File: config.mk
export PLATFORM = ihp-sg13g2
export DESIGN_NAME = alu_arbiter
export DESIGN_NICKNAME = d
export VERILOG_FILES = /design/src/rtl/alu_pkg.sv /design/src/rtl/alu.sv /design/src/rtl/alu_arbiter.sv
export SDC_FILE = /design/constraint.sdc
export NUM_CORES = 1
export LEC_CHECK = 0
export ABC_AREA = 0
export BUFFER_PORTS_ARGS = -buffer_cell sg13g2_buf_2
export CORE_AREA = 17 17 244 247
export CTS_BUF_LIST = sg13g2_buf_8
export CTS_CLUSTER_DIAMETER = 120
export CTS_CLUSTER_SIZE = 7
export DETAILED_ROUTE_END_ITERATION = 12
export DIE_AREA = 0 0 261 264
export PLACE_DENSITY = 0.83
export SYNTH_ARGS = -nofsm -noshare
export SYNTH_HDL_FRONTEND = slang
export SYNTH_SLANG_ARGS = --single-unit
File: constraint.sdc
create_clock -name clk -period 3 [get_ports clk]
set_input_delay 0.45 -clock clk [delete_from_list [all_inputs] [get_ports clk]]
set_output_delay 0.45 -clock clk [all_outputs]
set_load 0.05 [all_outputs]
File: src/rtl/alu_pkg.sv
// rtl/alu_pkg.sv - shared ALU opcodes, data width and evaluation function
package alu_pkg;

  localparam int DATA_W = 32;

  typedef enum logic [2:0] {
    ADD  = 3'b000,
    SUB  = 3'b001,
    NOT  = 3'b010,
    NAND = 3'b011,
    NOR  = 3'b100,
    AND  = 3'b101,
    OR   = 3'b110,
    XOR  = 3'b111
  } alu_op_e;

  // Two's complement wrap-around; no overflow indication.
  function automatic logic [DATA_W-1:0] alu_eval(input alu_op_e op,
                                                 input logic [DATA_W-1:0] a,
                                                 input logic [DATA_W-1:0] b);
    logic [DATA_W-1:0] res;
    res = '0;
    case (op)
      ADD:  res = a + b;
      SUB:  res = a - b;
      NOT:  res = ~a;
      NAND: res = ~(a & b);
      NOR:  res = ~(a | b);
      AND:  res = a & b;
      OR:   res = a | b;
      XOR:  res = a ^ b;
      default: res = '0;
    endcase
    return res;
  endfunction

endpackage

File: src/rtl/alu.sv
// rtl/alu.sv - two-stage ALU: operands registered one edge, opcode applied the next
module alu
  import alu_pkg::*;
(
  input  logic              clk,
  input  logic [DATA_W-1:0] a,
  input  logic [DATA_W-1:0] b,
  input  alu_op_e           op,
  output logic [DATA_W-1:0] r
);

  logic [DATA_W-1:0] a_q;
  logic [DATA_W-1:0] b_q;

  // Operand stage: capture a/b (no reset; consumers gate on their own valid).
  always_ff @(posedge clk) begin
    a_q <= a;
    b_q <= b;
  end

  // Result stage: opcode arrives one cycle after the operands.
  always_ff @(posedge clk) begin
    r <= alu_eval(op, a_q, b_q);
  end

endmodule

File: src/rtl/alu_arbiter.sv
// rtl/alu_arbiter.sv - round-robin sharing of one ALU with tagged, credit-protected response FIFO
module alu_arbiter
  import alu_pkg::*;
#(
  parameter  int NUM_REQ    = 4,
  parameter  int FIFO_DEPTH = 4,
  localparam int ID_W       = $clog2(NUM_REQ)
) (
  input  logic                            clk,
  input  logic                            rst_n,
  input  logic [NUM_REQ-1:0]              req_valid,
  output logic [NUM_REQ-1:0]              req_ready,
  input  logic [NUM_REQ-1:0][DATA_W-1:0]  req_a,
  input  logic [NUM_REQ-1:0][DATA_W-1:0]  req_b,
  input  logic [NUM_REQ-1:0][2:0]         req_op,
  output logic                            rsp_valid,
  input  logic                            rsp_ready,
  output logic [ID_W-1:0]                 rsp_id,
  output logic [DATA_W-1:0]               rsp_r,
  output logic                            busy
);

  localparam int PTR_W = $clog2(FIFO_DEPTH);
  localparam int CNT_W = PTR_W + 1;

  typedef struct packed {
    logic [ID_W-1:0]   id;
    logic [DATA_W-1:0] r;
  } alu_rsp_t;

  logic [NUM_REQ-1:0] grant;
  logic [ID_W-1:0]    grant_id;
  logic               grant_any;
  logic [ID_W-1:0]    cand;
  logic [ID_W-1:0]    rr_ptr;
  logic               can_issue;
  logic               issue;
  logic [CNT_W:0]     credit_used;

  logic               s1_valid;
  alu_op_e            s1_op;
  logic [ID_W-1:0]    s1_id;
  logic               s2_valid;
  logic [ID_W-1:0]    s2_id;

  logic [DATA_W-1:0]  alu_a;
  logic [DATA_W-1:0]  alu_b;
  alu_op_e            alu_op;
  logic [DATA_W-1:0]  alu_r;

  alu_rsp_t           mem [FIFO_DEPTH];
  logic [PTR_W-1:0]   wr_ptr;
  logic [PTR_W-1:0]   rd_ptr;
  logic [CNT_W-1:0]   count;
  logic               push;
  logic               pop;

  // Conservative credit: every in-flight op owns a FIFO slot; same-cycle pops are ignored.
  assign credit_used = (CNT_W+1)'(s1_valid) + (CNT_W+1)'(s2_valid) + (CNT_W+1)'(count);
  assign can_issue   = credit_used < (CNT_W+1)'(FIFO_DEPTH);

  // Round-robin search starting just after the last accepted requester.
  always_comb begin
    grant     = '0;
    grant_id  = '0;
    grant_any = 1'b0;
    cand      = '0;
    for (int k = 1; k <= NUM_REQ; k++) begin
      cand = ID_W'((int'(rr_ptr) + k) % NUM_REQ);
      if (!grant_any && req_valid[cand]) begin
        grant_any   = 1'b1;
        grant[cand] = 1'b1;
        grant_id    = cand;
      end
    end
  end

  // Ready is held low during reset even though the credit logic would allow issue.
  assign req_ready = grant & {NUM_REQ{can_issue & rst_n}};
  assign issue     = |req_ready;

  assign alu_a  = grant_any ? req_a[grant_id] : '0;
  assign alu_b  = grant_any ? req_b[grant_id] : '0;
  assign alu_op = s1_valid ? s1_op : ADD;

  alu u_alu (
    .clk (clk),
    .a   (alu_a),
    .b   (alu_b),
    .op  (alu_op),
    .r   (alu_r)
  );

  // Arbiter pointer and the valid/op/id shadow pipeline tracking the ALU stages.
  always_ff @(posedge clk or negedge rst_n) begin
    if (!rst_n) begin
      rr_ptr   <= ID_W'(NUM_REQ - 1);
      s1_valid <= 1'b0;
      s1_op    <= ADD;
      s1_id    <= '0;
      s2_valid <= 1'b0;
      s2_id    <= '0;
    end else begin
      if (issue) begin
        rr_ptr <= grant_id;
      end
      s1_valid <= issue;
      s1_op    <= alu_op_e'(req_op[grant_id]);
      s1_id    <= grant_id;
      s2_valid <= s1_valid;
      s2_id    <= s1_id;
    end
  end

  assign push = s2_valid;
  assign pop  = rsp_valid & rsp_ready;

  // Response FIFO; storage is cleared so the head reads zero out of reset.
  always_ff @(posedge clk or negedge rst_n) begin
    if (!rst_n) begin
      wr_ptr <= '0;
      rd_ptr <= '0;
      count  <= '0;
      for (int i = 0; i < FIFO_DEPTH; i++) begin
        mem[i] <= '0;
      end
    end else begin
      if (push) begin
        mem[wr_ptr] <= '{id: s2_id, r: alu_r};
        wr_ptr      <= wr_ptr + PTR_W'(1);
      end
      if (pop) begin
        rd_ptr <= rd_ptr + PTR_W'(1);
      end
      case ({push, pop})
        2'b10:   count <= count + CNT_W'(1);
        2'b01:   count <= count - CNT_W'(1);
        default: count <= count;
      endcase
    end
  end

  assign rsp_valid = (count != '0);
  assign rsp_id    = mem[rd_ptr].id;
  assign rsp_r     = mem[rd_ptr].r;
  assign busy      = s1_valid | s2_valid | rsp_valid;

  // The credit check must make a push into a full FIFO (without a pop) impossible.
  no_overflow: assert property (@(posedge clk) disable iff (!rst_n)
    !(push && !pop && (count == CNT_W'(FIFO_DEPTH))));

endmodule
# Yosys cells after proc, flatten, opt, wreduce, memory -nomap -nowiden
# Index checks and enable logic that the tools add are counted.
# classes
addsub	12
magnitude_cmp	13
n_eq_ne	9
muxes	43
bitwise_logic	16
reduce_logical	15
# ops
op	n
case mux 32 bit (8 select lines)	1
bitwise mux 136 bit	1
binary-select mux 32 bit (select 2 bit)	2
two-way mux 34 bit	3
inverter 32 bit	3
binary-select mux 34 bit (select 2 bit)	1
demux 34 bit (select 2 bit)	1
two-way mux 32 bit	2
adder 32 bit	1
AND 32 bit	1
OR 32 bit	1
subtractor 32 bit	1
bitwise XOR 32 bit	1
two-way mux 4 bit	4
less-than comparator 2 x 3 -> 1 bit (second input constant)	5
equality test 3 bit (second input constant)	4
two-way mux 1 bit	12
OR 4 bit	3
adder 2 x 1 -> 2 bit (second input constant)	4
binary-select mux 1 bit (select 2 bit)	4
demux 1 bit (select 2 bit)	4
greater-or-equal comparator 2 x 1 -> 1 bit (second input constant)	4
logical AND 1 bit	8
two-way mux 2 bit	4
other kinds (24)	33
# totals
ff_bits	250
inputBits	275
output_inout_bits	40
elab_cells	128

# Depth between registers and ports, before layout
# Gate-level depths: netlist (run 1).
# depth
word_depth	15
mapped_depth	21
ltp_nobuf	15

# Cells and area by module
# From an unflattened synthesis (run 1), not the netlist that was laid out.
# unflattened
cells_unflattened	1852
area_unflattened_um2	30393.3
# by_module_without_submodules
module	n_inst	cells_per_inst	area_each_um2
alu_arbiter	1	819	16866.7
alu	1	1033	13526.6

# Worst setup path after synthesis (run 1)
# OpenSTA, ideal clock, no wires.
# synth_path
kind	reg-to-reg
startpoint	reg u_alu.b_q[8]
endpoint	reg u_alu.r[28]
arrival_time_ns	2.340
t_required_ns	2.874
setup_slack_ns	0.534
stages_incl_launch_ff	19
n_path_buf	3
path_cell_list	dfrbpq_1 -> buf_16 -> nor4_2 -> nand4_1 -> buf_4 -> o21ai_1 -> mux2_1 -> nor4_1 -> nor2_2 -> nor4_2 -> nor4_1 -> nor4_2 -> o21ai_1 -> and2_1 -> buf_8 -> a21o_1 -> o21ai_1 -> xnor2_1 -> o21ai_1
# synth_via
elab_chain_len	2
# synth_lines
item	line	rtl
start, declared	alu.sv:13	logic [DATA_W-1:0] b_q;
start signal, assigned	alu.sv:18	b_q <= b;
subtractor 32 bit / adder 32 bit (equally long branches)	alu_pkg.sv:25, alu_pkg.sv:24	
case mux 32 bit (8 select lines) *	alu_pkg.sv:23	case (op)
end signal, assigned	alu.sv:23	r <= alu_eval(op, a_q, b_q);
end, declared	alu.sv:9	output logic [DATA_W-1:0] r
# Mark *: on every way between the ends. The rest lies on a longest branch, timed or not.
# A chain may end at the register's enable or synchronous reset.

# Worst setup path after layout (run 1)
# Same ends and word-level chain as after synthesis.

==> results of run 1 <==
==> how the worst max path moves through the flow <==
stage,cells after the start,slack (ps),end,startpoint
2_1_floorplan,18,530,u_alu.r[28],u_alu.b_q[8]
3_3_place_gp,16,180,u_alu.r[31],u_alu.b_q[1]
3_5_place_dp,16,130,u_alu.r[31],u_alu.b_q[0]
4_1_cts,16,110,u_alu.r[31],u_alu.b_q[0]
5_1_grt,15,-20,u_alu.r[31],u_alu.b_q[8]
6_report,17,220,u_alu.r[28],u_alu.b_q[8]
==> metal layers <==
layer | share of wire [%] | vias up | wire [µm] | track usage, %
Metal5 | 0.18 | - | 116 | 0
Metal4 | 4.7 | 14 | 2930 | 0.266
Metal2 | 47 | 6319 | 29800 | 27.8
Metal1 | - | 6910 | - | -
Metal3 | 48 | 511 | 30100 | 19.8
==> cell type report <==
cell class / count / area [µm²]
clock buffers: 49 / 1160
clock inverters: 1 / 7.26
fillers: 2347 / 17200
inverters: 45 / 245
multi-input cells: 1135 / 15500
flip-flops and latches: 250 / 12200
tie cells: 96 / 697
repair buffers: 497 / 4300
==> what timing repair did <==
action / in CTS / in global routing
gates resized for setup: 0 / 7
setup endpoints to repair: 0 / 10
setup buffers: 0 / 10
==> cell usage in the layout, fill, tap and decap left out, types with 16 or more instances in the layout <==
cell type | Yosys | routed
inv_1 | 45 | 45
xnor2_1 | 76 | 76
xor2_1 | 17 | 17
nand2b_1 | 36 | 36
a21oi_1 | 91 | 91
nor2b_1 | 88 | 87
dfrbpq_1 | 250 | 250
buf_1 | 161 | 160
buf_2 | 11 | 328
a221oi_1 | 31 | 31
and2_1 | 21 | 21
tiehi | 1 | 96
a22oi_1 | 32 | 32
nand2_1 | 70 | 70
o21ai_1 | 115 | 115
mux2_1 | 155 | 155
mux4_1 | 101 | 101
nand3_1 | 32 | 32
nor2_1 | 74 | 74
nor3_1 | 75 | 74
or2_1 | 16 | 16
buf_8 | 13 | 53
a21o_1 | 26 | 26
==> per-stage QoR <==
step	setup WS (ps)	hold slack [ps]	TNS [ps]
3_3_place_gp	179	192	0
2_1_floorplan	534	184	0
4_1_cts	109	202	0
5_1_grt	-19.4	203	-19.4
3_5_place_dp	132	193	0
6_report	222	198	0
==> kinds of logic after synthesis <==
group	Yosys count	synth area share (%)
other	1	0.0243
flip-flops	250	40.9
XOR/XNOR	93	4.51
AND/OR/NAND/NOR	488	14.9
buffers and inverters	248	7.16
AO/OA/AOI/OAI	298	10.2
multiplexers	256	22.3
==> registers in the layout (all words and copies together) (netlist names) <==
register   flops
count          3
mem          136
push           1
rd_ptr         2
rr_ptr         2
s1_id          2
s1_op          3
s1_valid       1
s2_id          2
u_alu.a_q     32
u_alu.b_q     32
u_alu.r       32
wr_ptr         2
==> flow_metrics.env, run 1 <==
export IMPL_clk_latency_ps=280
export IMPL_cp_end_kind="flip-flop"
export IMPL_place_hpwl_um=50900
export IMPL_path_clk_slew_ps=30
export IMPL_start_util_pct=58.2
export IMPL_hold_violations=0
export IMPL_synth_most_common_cell="dfrbpq_1"
export IMPL_drive_above_1_share_pct=19.6
export IMPL_grt_max_degree=9
export IMPL_syn_cell_area_um2=29900
export IMPL_tightestPinTransition_ps=632
export IMPL_cts_path_max_buffers=3
export IMPL_slowest_stage="dfrbpq_1"
export IMPL_cts_root_buffer="buf_8"
export IMPL_placed_area_um2=32900
export IMPL_hp_class="flip-flop to flip-flop"
export IMPL_layout_cells_non_filler=2073
export IMPL_rr_endpoint="u_alu.r[28]"
export IMPL_layout_nets=2345
export IMPL_post_route_util_pct=66.5
export IMPL_num_vias=13800
export IMPL_crit_fanout=8
export IMPL_synth_seq_cells=250
export IMPL_wire_per_inst_um=30.4
export IMPL_slew_violations=0
export IMPL_max_cap_violations=0
export IMPL_finalSetupViolations=0
export IMPL_yosys_warnings=1
export IMPL_cts_sinks=250
export IMPL_stdcell_area_um2=34200
export IMPL_drv_fanout=0
export IMPL_coreArea_um2=51400
export IMPL_io_pins=315
export IMPL_ant_nets=0
export IMPL_holdBufCountCts=0
export IMPL_die_area_um2=68900
export IMPL_reg2regPathDepth=17
export IMPL_outcome="finished, final reports clean"
export IMPL_critical_path_top_delay_family="simple AND/OR/NAND/NOR gates"
export IMPL_netlist_cell_type_count=38
export IMPL_yosys_top_cells_area="dfrbpq_1, mux4_1, mux2_1"
export IMPL_numCtsBuffers=45
export IMPL_synth_seq_area_share_pct=40.9
export IMPL_worstSetupPathType="flip-flop to flip-flop"
export IMPL_avgViaCountPerCell=6.63
export IMPL_dieHeight_um=264
export IMPL_cts_tree="built"
export IMPL_die_x_um=261
export IMPL_avgSynthCellArea_um2=18.3
export IMPL_crit_path_start_kind="flip-flop"
export IMPL_holdPathEnd="s2_id[1]"
export IMPL_synth_common_cells="dfrbpq_1, buf_1, mux2_1"
export IMPL_htreeDepth=3
export IMPL_rows=60
export IMPL_grt_overflow=0
export IMPL_finalCritPeriodShare_pct=92.6
export IMPL_r2r_slack_ps=220
export IMPL_min_from="s1_id[1]"
export IMPL_io_buffers=314
export IMPL_hold_depth=0
export IMPL_cp_slowest_stage_delay_ps=250
export IMPL_antenna_found_initial=0
export IMPL_dp_cells=2013
export IMPL_synth_top_area_cell="dfrbpq_1"
export IMPL_maxSlewHeadroom_pct=74.8
export IMPL_required_ps=3150
export IMPL_grt_pass1_wl_um=96800
export IMPL_drcViolationCount=0
export IMPL_arrival_ps=2930
export IMPL_drt_iter0_markers=1039
export IMPL_antenna_cells=0
export IMPL_fin_crit_ps=2780
export IMPL_grt_usage_pct=11.8
export IMPL_fmax_mhz=360
export IMPL_tap_cells=0
export IMPL_critPathBufInv=2
export IMPL_synth_top_area_share_pct=40.9
export IMPL_synthToLayoutAreaGrowth_pct=14.3
export IMPL_gp_congestion=0.644
export IMPL_crit_path_frequent_cell="o21ai_1"
export IMPL_grt_pass1_vias=14000
export IMPL_crit_chain="nor4_2, nand4_1, buf_1, buf_1, or4_1, a221oi_1, nor2_1, or3_1, a21o_1, nor4_1, nor4_2, o21ai_1, and2_1, a21o_1, o21ai_1, xnor2_1, o21ai_1"
export IMPL_synth_cells=1634
export IMPL_first_pass_iters=7
export IMPL_r2r_start="u_alu.b_q[8]"
export IMPL_dominantRegCellSynth="dfrbpq_1"
export IMPL_fin_skew_ps=15.1
export IMPL_totalWireLength_um=63000
Power of run 1 is not shown: default switching activity piles up to over one toggle a cycle in this logic, so the estimate is an artifact.
==> run 2, diff against run 1 <==
--- a/config.mk
+++ b/config.mk
@@ -13,7 +13,7 @@
 export CTS_CLUSTER_SIZE = 7
 export DETAILED_ROUTE_END_ITERATION = 12
 export DIE_AREA = 0 0 261 264
-export PLACE_DENSITY = 0.83
+export PLACE_DENSITY = 0.84
 export SYNTH_ARGS = -nofsm -noshare
 export SYNTH_HDL_FRONTEND = slang
 export SYNTH_SLANG_ARGS = --single-unit
==> run 2 against run 1 <==
  * Die area unchanged
  * Fmax down 0.67%
  * Flip-flop and latch count unchanged
  * Hold slack better by 1.2 ps
==> flow_metrics.env, run 2 (synthesized netlist as in run 1, its figures left out) <==
export IMPL_outcome="finished, final reports clean"
export IMPL_seq_area_um2=12200
export IMPL_fmax_mhz=358
export IMPL_antenna_found_initial=0
export IMPL_gp_congestion=0.655
export IMPL_arrival_ps=2960
export IMPL_routed_top_layer="Metal5"
export IMPL_dieHeight_um=264
export IMPL_critPathBufInv=0
export IMPL_fillers=2330
export IMPL_reg2regPathDepth=15
export IMPL_ant_nets=0
export IMPL_start_util_pct=58.2
export IMPL_max_cap_violations=0
export IMPL_tightestPinTransition_ps=644
export IMPL_cts_tree="built"
export IMPL_metal2_length_um=30500
export IMPL_r2r_start="u_alu.b_q[8]"
export IMPL_cts_sinks=250
export IMPL_worstSetupPathType="flip-flop to flip-flop"
export IMPL_io_pins=315
export IMPL_placed_area_um2=32900
export IMPL_required_ps=3160
export IMPL_cts_path_max_buffers=3
export IMPL_largest_reg_flops=136
export IMPL_critical_path_top_delay_family="compound AO/OA/AOI/OAI gates"
export IMPL_critical_path_endpoint="u_alu.r[19]"
export IMPL_grt_pass1_wl_um=98200
export IMPL_r2r_slack_ps=200
export IMPL_cts_root_buffer="buf_8"
export IMPL_clk_latency_ps=280
export IMPL_drt_iter0_markers=1105
export IMPL_maxSlewHeadroom_pct=74.3
export IMPL_tap_cells=0
export IMPL_antenna_cells=0
export IMPL_fin_skew_ps=9.75
export IMPL_die_x_um=261
export IMPL_numCtsBuffers=45
export IMPL_crit_chain="nor4_2, nand4_1, o21ai_1, xor2_1, nand2_2, a221oi_1, o21ai_1, a21o_1, a221oi_1, o21ai_1, a21oi_2, o21ai_1, and3_1, o21ai_1, o21ai_1"
export IMPL_wl_metal3_um=30000
export IMPL_hp_class="flip-flop to flip-flop"
export IMPL_num_vias=14100
export IMPL_crit_fanout=8
export IMPL_die_area_um2=68900
export IMPL_final_common_cell="buf_2"
export IMPL_coreArea_um2=51400
export IMPL_finalSetupViolations=0
export IMPL_grt_usage_pct=11.9
export IMPL_first_pass_iters=5
export IMPL_cp_slowest_stage_delay_ps=340
export IMPL_grt_overflow=0
export IMPL_totalWireLength_um=64300
export IMPL_path_clk_slew_ps=30
export IMPL_stdcell_area_um2=34200
export IMPL_grt_setup_unrepaired="false"
export IMPL_wire_per_inst_um=30.9
export IMPL_hold_violations=0
export IMPL_cp_end_kind="flip-flop"
export IMPL_slew_violations=0
export IMPL_grt_pass1_vias=14200
export IMPL_layout_common_cells="buf_2, dfrbpq_1, buf_1"
export IMPL_rr_endpoint="u_alu.r[19]"
export IMPL_layout_nets=2354
export IMPL_io_buffers=314
export IMPL_place_hpwl_um=51800
export IMPL_wl_metal4_um=3630
export IMPL_grt_max_degree=9
export IMPL_htreeDepth=3
export IMPL_fin_crit_ps=2800
export IMPL_setup_tns_ps=0
export IMPL_multi_input_area_um2=15500
export IMPL_avgViaCountPerCell=6.75
export IMPL_drive_above_1_share_pct=19.0
export IMPL_slowest_stage="xor2_1"
export IMPL_crit_start="u_alu.b_q[8]"
export IMPL_drcViolationCount=0
export IMPL_worst_path_stages=15
export IMPL_rows=60
export IMPL_drv_fanout=0
export IMPL_synthToLayoutAreaGrowth_pct=14.2
export IMPL_finalCritPeriodShare_pct=93.2
export IMPL_crit_path_start_kind="flip-flop"
export IMPL_crit_path_frequent_cell="o21ai_1"
export IMPL_largest_register="mem"
## run 2: worst min path at each step
stage	start	endpoint	slack [ps]	cells after the start
final	s1_id[1]	s2_id[1]	200	0
after global routing	s1_id[1]	s2_id[1]	210	0
after floorplan	s1_id[0]	s2_id[0]	180	0
after CTS	s1_id[1]	s2_id[1]	210	0
after global placement	s1_id[1]	s2_id[1]	190	0
after detailed placement	s1_id[1]	s2_id[1]	200	0
## run 2: cell type report
type,instances,share of cell area (%)
repair buffers,506,12.5
multi-input cells,1135,45.4
flip-flops and latches,250,35.9
clock inverters,1,0.0212
tie cells,96,2.04
clock buffers,49,3.38
inverters,45,0.717
## run 2: what timing repair did
item	in CTS	in global routing
resized for setup	0	1
setup endpoints to repair	0	9
hold buffers	0	0
setup buffers	0	11
## run 2: per-layer routing
layer,vias to the layer above,GRT usage (%)
Metal2,6480,29.0
Metal3,630,19.7
Metal1,6927,-
Metal4,15,0.101
Metal5,-,0
## run 2: stage by stage
step                      setup slack [ps]  hold WS, ps  utilization (%)  instances
after detailed placement              91.3          196             64.0       2021
after floorplan                        534          184                -       1729
after CTS                             69.4          207             66.3       2071
after global routing                  1.83          213             66.5       2082
final                                  203          199             66.5       2082
after global placement                 160          186             64.0       2021
Power of run 2 is left out for the same reason.
==> run 3, diff against run 2 <==
--- a/config.mk
+++ b/config.mk
@@ -5,14 +5,14 @@
 export SDC_FILE = /design/constraint.sdc
 export NUM_CORES = 1
 export LEC_CHECK = 0
-export ABC_AREA = 0
+export ABC_AREA = 1
 export BUFFER_PORTS_ARGS = -buffer_cell sg13g2_buf_2
-export CORE_AREA = 17 17 244 247
+export CORE_AREA = 17 17 241 244
 export CTS_BUF_LIST = sg13g2_buf_8
 export CTS_CLUSTER_DIAMETER = 120
 export CTS_CLUSTER_SIZE = 7
 export DETAILED_ROUTE_END_ITERATION = 12
-export DIE_AREA = 0 0 261 264
+export DIE_AREA = 0 0 258 261
 export PLACE_DENSITY = 0.84
 export SYNTH_ARGS = -nofsm -noshare
 export SYNTH_HDL_FRONTEND = slang
==> run 3 against run 2 <==
  * Core utilization increased by 4.0 points
  * The flow now finishes with violations (setup timing)
  * Non-clock buffer count increased by 218
  * Setup slack lost 640 ps
  * Hold slack got worse by 5.1 ps
  * Clock skew grew 1.8 ps
  * Die area is 2.3% lower
  * First-iteration DRC count fell by 7.3%
  * Highest routed layer unchanged
  * Critical path type unchanged
  * Largest cell class unchanged
==> flow_metrics.env, run 3 <==
export IMPL_outcome="finished, violations left"
export IMPL_violations="setup timing"
export IMPL_synth_xor_area_share_pct=1.87
export IMPL_dominantRegCellSynth="dfrbpq_1"
export IMPL_maxSlewHeadroom_pct=82.6
export IMPL_fmax_mhz=291
export IMPL_dp_cells=2765
export IMPL_synthToLayoutAreaGrowth_pct=22.2
export IMPL_netlist_cell_type_count=34
export IMPL_totalWireLength_um=68900
export IMPL_clk_latency_ps=280
export IMPL_io_buffers=314
export IMPL_crit_fanout=3
export IMPL_finalSetupViolations=11
export IMPL_die_x_um=258
export IMPL_grt_max_degree=9
export IMPL_synth_most_common_cell="nand2_1"
export IMPL_hold_depth=0
export IMPL_grt_pass1_vias=16700
export IMPL_crit_start="u_alu.b_q[2]"
export IMPL_avgSynthCellArea_um2=13.2
export IMPL_crit_path_start_kind="flip-flop"
export IMPL_largest_reg_flops=136
export IMPL_cts_tree="built"
export IMPL_arrival_ps=3600
export IMPL_synth_cells=2171
export IMPL_setup_tns_ps=-3290
export IMPL_synth_top_area_cell="dfrbpq_1"
export IMPL_fillers=2408
export IMPL_rr_endpoint="u_alu.r[31]"
export IMPL_drive_above_1_share_pct=16.7
export IMPL_synth_seq_area_share_pct=42.6
export IMPL_synth_compound_area_share_pct=16.4
export IMPL_coreArea_um2=49900
export IMPL_first_pass_iters=5
export IMPL_yosys_top_cells_area="dfrbpq_1, nand2_1, nand2b_1"
export IMPL_slowest_stage="dfrbpq_2"
export IMPL_worstSetupPathType="flip-flop to flip-flop"
export IMPL_fin_crit_ps=3440
export IMPL_tap_cells=0
export IMPL_holdBufCountCts=0
export IMPL_r2r_start="u_alu.b_q[2]"
export IMPL_place_hpwl_um=55300
export IMPL_synth_area_mux_share_pct=0
export IMPL_cp_end_kind="flip-flop"
export IMPL_numCtsBuffers=45
export IMPL_rows=59
export IMPL_antenna_found_initial=0
export IMPL_synth_common_cells="nand2_1, nand2b_1, dfrbpq_1"
export IMPL_start_util_pct=57.6
export IMPL_drv_fanout=0
export IMPL_slew_violations=0
export IMPL_dieHeight_um=261
export IMPL_critical_path_endpoint="u_alu.r[31]"
export IMPL_hold_violations=0
export IMPL_path_clk_slew_ps=30
export IMPL_num_vias=17000
export IMPL_crit_path_frequent_cell="nand2_2"
export IMPL_reg2regPathDepth=38
export IMPL_synth_comb_area_leader="simple AND/OR/NAND/NOR gates"
export IMPL_finalCritPeriodShare_pct=115
export IMPL_fin_skew_ps=11.6
export IMPL_ant_nets=0
export IMPL_grt_pass1_wl_um=106000
export IMPL_cts_path_max_buffers=3
export IMPL_cts_root_buffer="buf_8"
export IMPL_wire_per_inst_um=23.9
export IMPL_layout_common_cells="buf_1, nand2_1, buf_2"
export IMPL_required_ps=3160
export IMPL_synth_top_area_share_pct=42.6
export IMPL_stdcell_area_um2=35100
export IMPL_final_common_cell="buf_1"
export IMPL_die_area_um2=67300
export IMPL_tightestPinTransition_ps=436
export IMPL_grt_usage_pct=13.0
export IMPL_grt_overflow=0
export IMPL_max_cap_violations=0
export IMPL_syn_cell_area_um2=28800
export IMPL_layout_cells_non_filler=2875
export IMPL_layout_nets=3147
export IMPL_hp_class="flip-flop to flip-flop"
export IMPL_drt_iter0_markers=1024
export IMPL_placed_area_um2=33500
export IMPL_antenna_cells=0
export IMPL_cp_slowest_stage_delay_ps=210
export IMPL_io_pins=315
export IMPL_synth_seq_cells=250
export IMPL_post_route_worst_setup_slack_ps=-442
export IMPL_grt_setup_unrepaired="true"
export IMPL_yosys_area_share_simple_pct=31.3
export IMPL_r2r_slack_ps=-440
export IMPL_whs_ps=194
export IMPL_avgViaCountPerCell=5.90
export IMPL_largest_register="mem"
export IMPL_cts_sinks=250
export IMPL_htreeDepth=3
export IMPL_drcViolationCount=0
export IMPL_yosys_warnings=1
export IMPL_gp_congestion=0.670
-- run 3: cell count changes after synthesis, sizes merged, moves of 46 or more --
cell,previous run,this run
a22oi,32,85
mux2,155,0
o21ai,115,210
xnor2,76,30
nor2b,88,27
nand3,32,169
a21oi,94,195
nand2b,37,274
mux4,101,0
nand2,72,388
nor2,75,175
inv,45,149
nor3,78,13
-- run 3: cell families after synthesis --
family / Yosys count
AOI/OAI and AO/OA: 495
other: 1
xor gates and xnor gates: 37
and+or+nand+nor: 1074
buffers and inverters: 314
DFF: 250
-- run 3: repair_timing --
action | in CTS | in global routing
setup endpoints to repair | 6 | 13
resized for setup | 12 | 17
pin swaps | 8 | 18
setup buffers | 61 | 16
-- run 3: how the worst min path moves through the flow --
stage | start | to | slack [ps]
after global routing | s1_id[1] | s2_id[1] | 200
final | s1_id[1] | s2_id[1] | 190
after CTS | s1_id[1] | s2_id[1] | 200
after detailed placement | s1_id[1] | s2_id[1] | 190
after floorplan | s1_id[0] | s2_id[0] | 180
after global placement | s1_id[1] | s2_id[1] | 190
-- run 3: stage by stage --
stage          utilization (%)  setup WS (ps)
5_1_grt                   70.5           -757
3_3_place_gp              67.1           -213
6_report                  70.5           -442
3_5_place_dp              67.1           -315
4_1_cts                   70.3           -252
2_1_floorplan                -          -41.5
-- run 3: worst max-delay path, delay by kind of cell, from the launching register on --
family | cells | cell delay (ps)
buf+inv | 2 | 140
xor+xnor | 1 | 130
simple gates | 35 | 2840
flops | 1 | 210
-- run 3: area by class of cell --
| class | count | area, µm² | area share, % |
|---|---|---|---|
| multi-input cells | 1606 | 14300 | 40.8 |
| flip-flops and latches | 250 | 12300 | 34.9 |
| tie cells | 96 | 697 | 1.98 |
| clock inverters | 1 | 7.26 | 0.0206 |
| repair buffers | 724 | 5850 | 16.7 |
| clock buffers | 49 | 1160 | 3.29 |
| inverters | 149 | 860 | 2.45 |
-- run 3: layer usage --
| layer | vias to the layer above | wire [µm] | track usage, % |
|---|---|---|---|
| Metal5 | - | 22 | 0 |
| Metal4 | 9 | 4130 | 0.346 |
| Metal3 | 731 | 33100 | 22.3 |
| Metal2 | 7587 | 31600 | 30.0 |
| Metal1 | 8624 | - | - |
Power of run 3 is left out for the same reason.
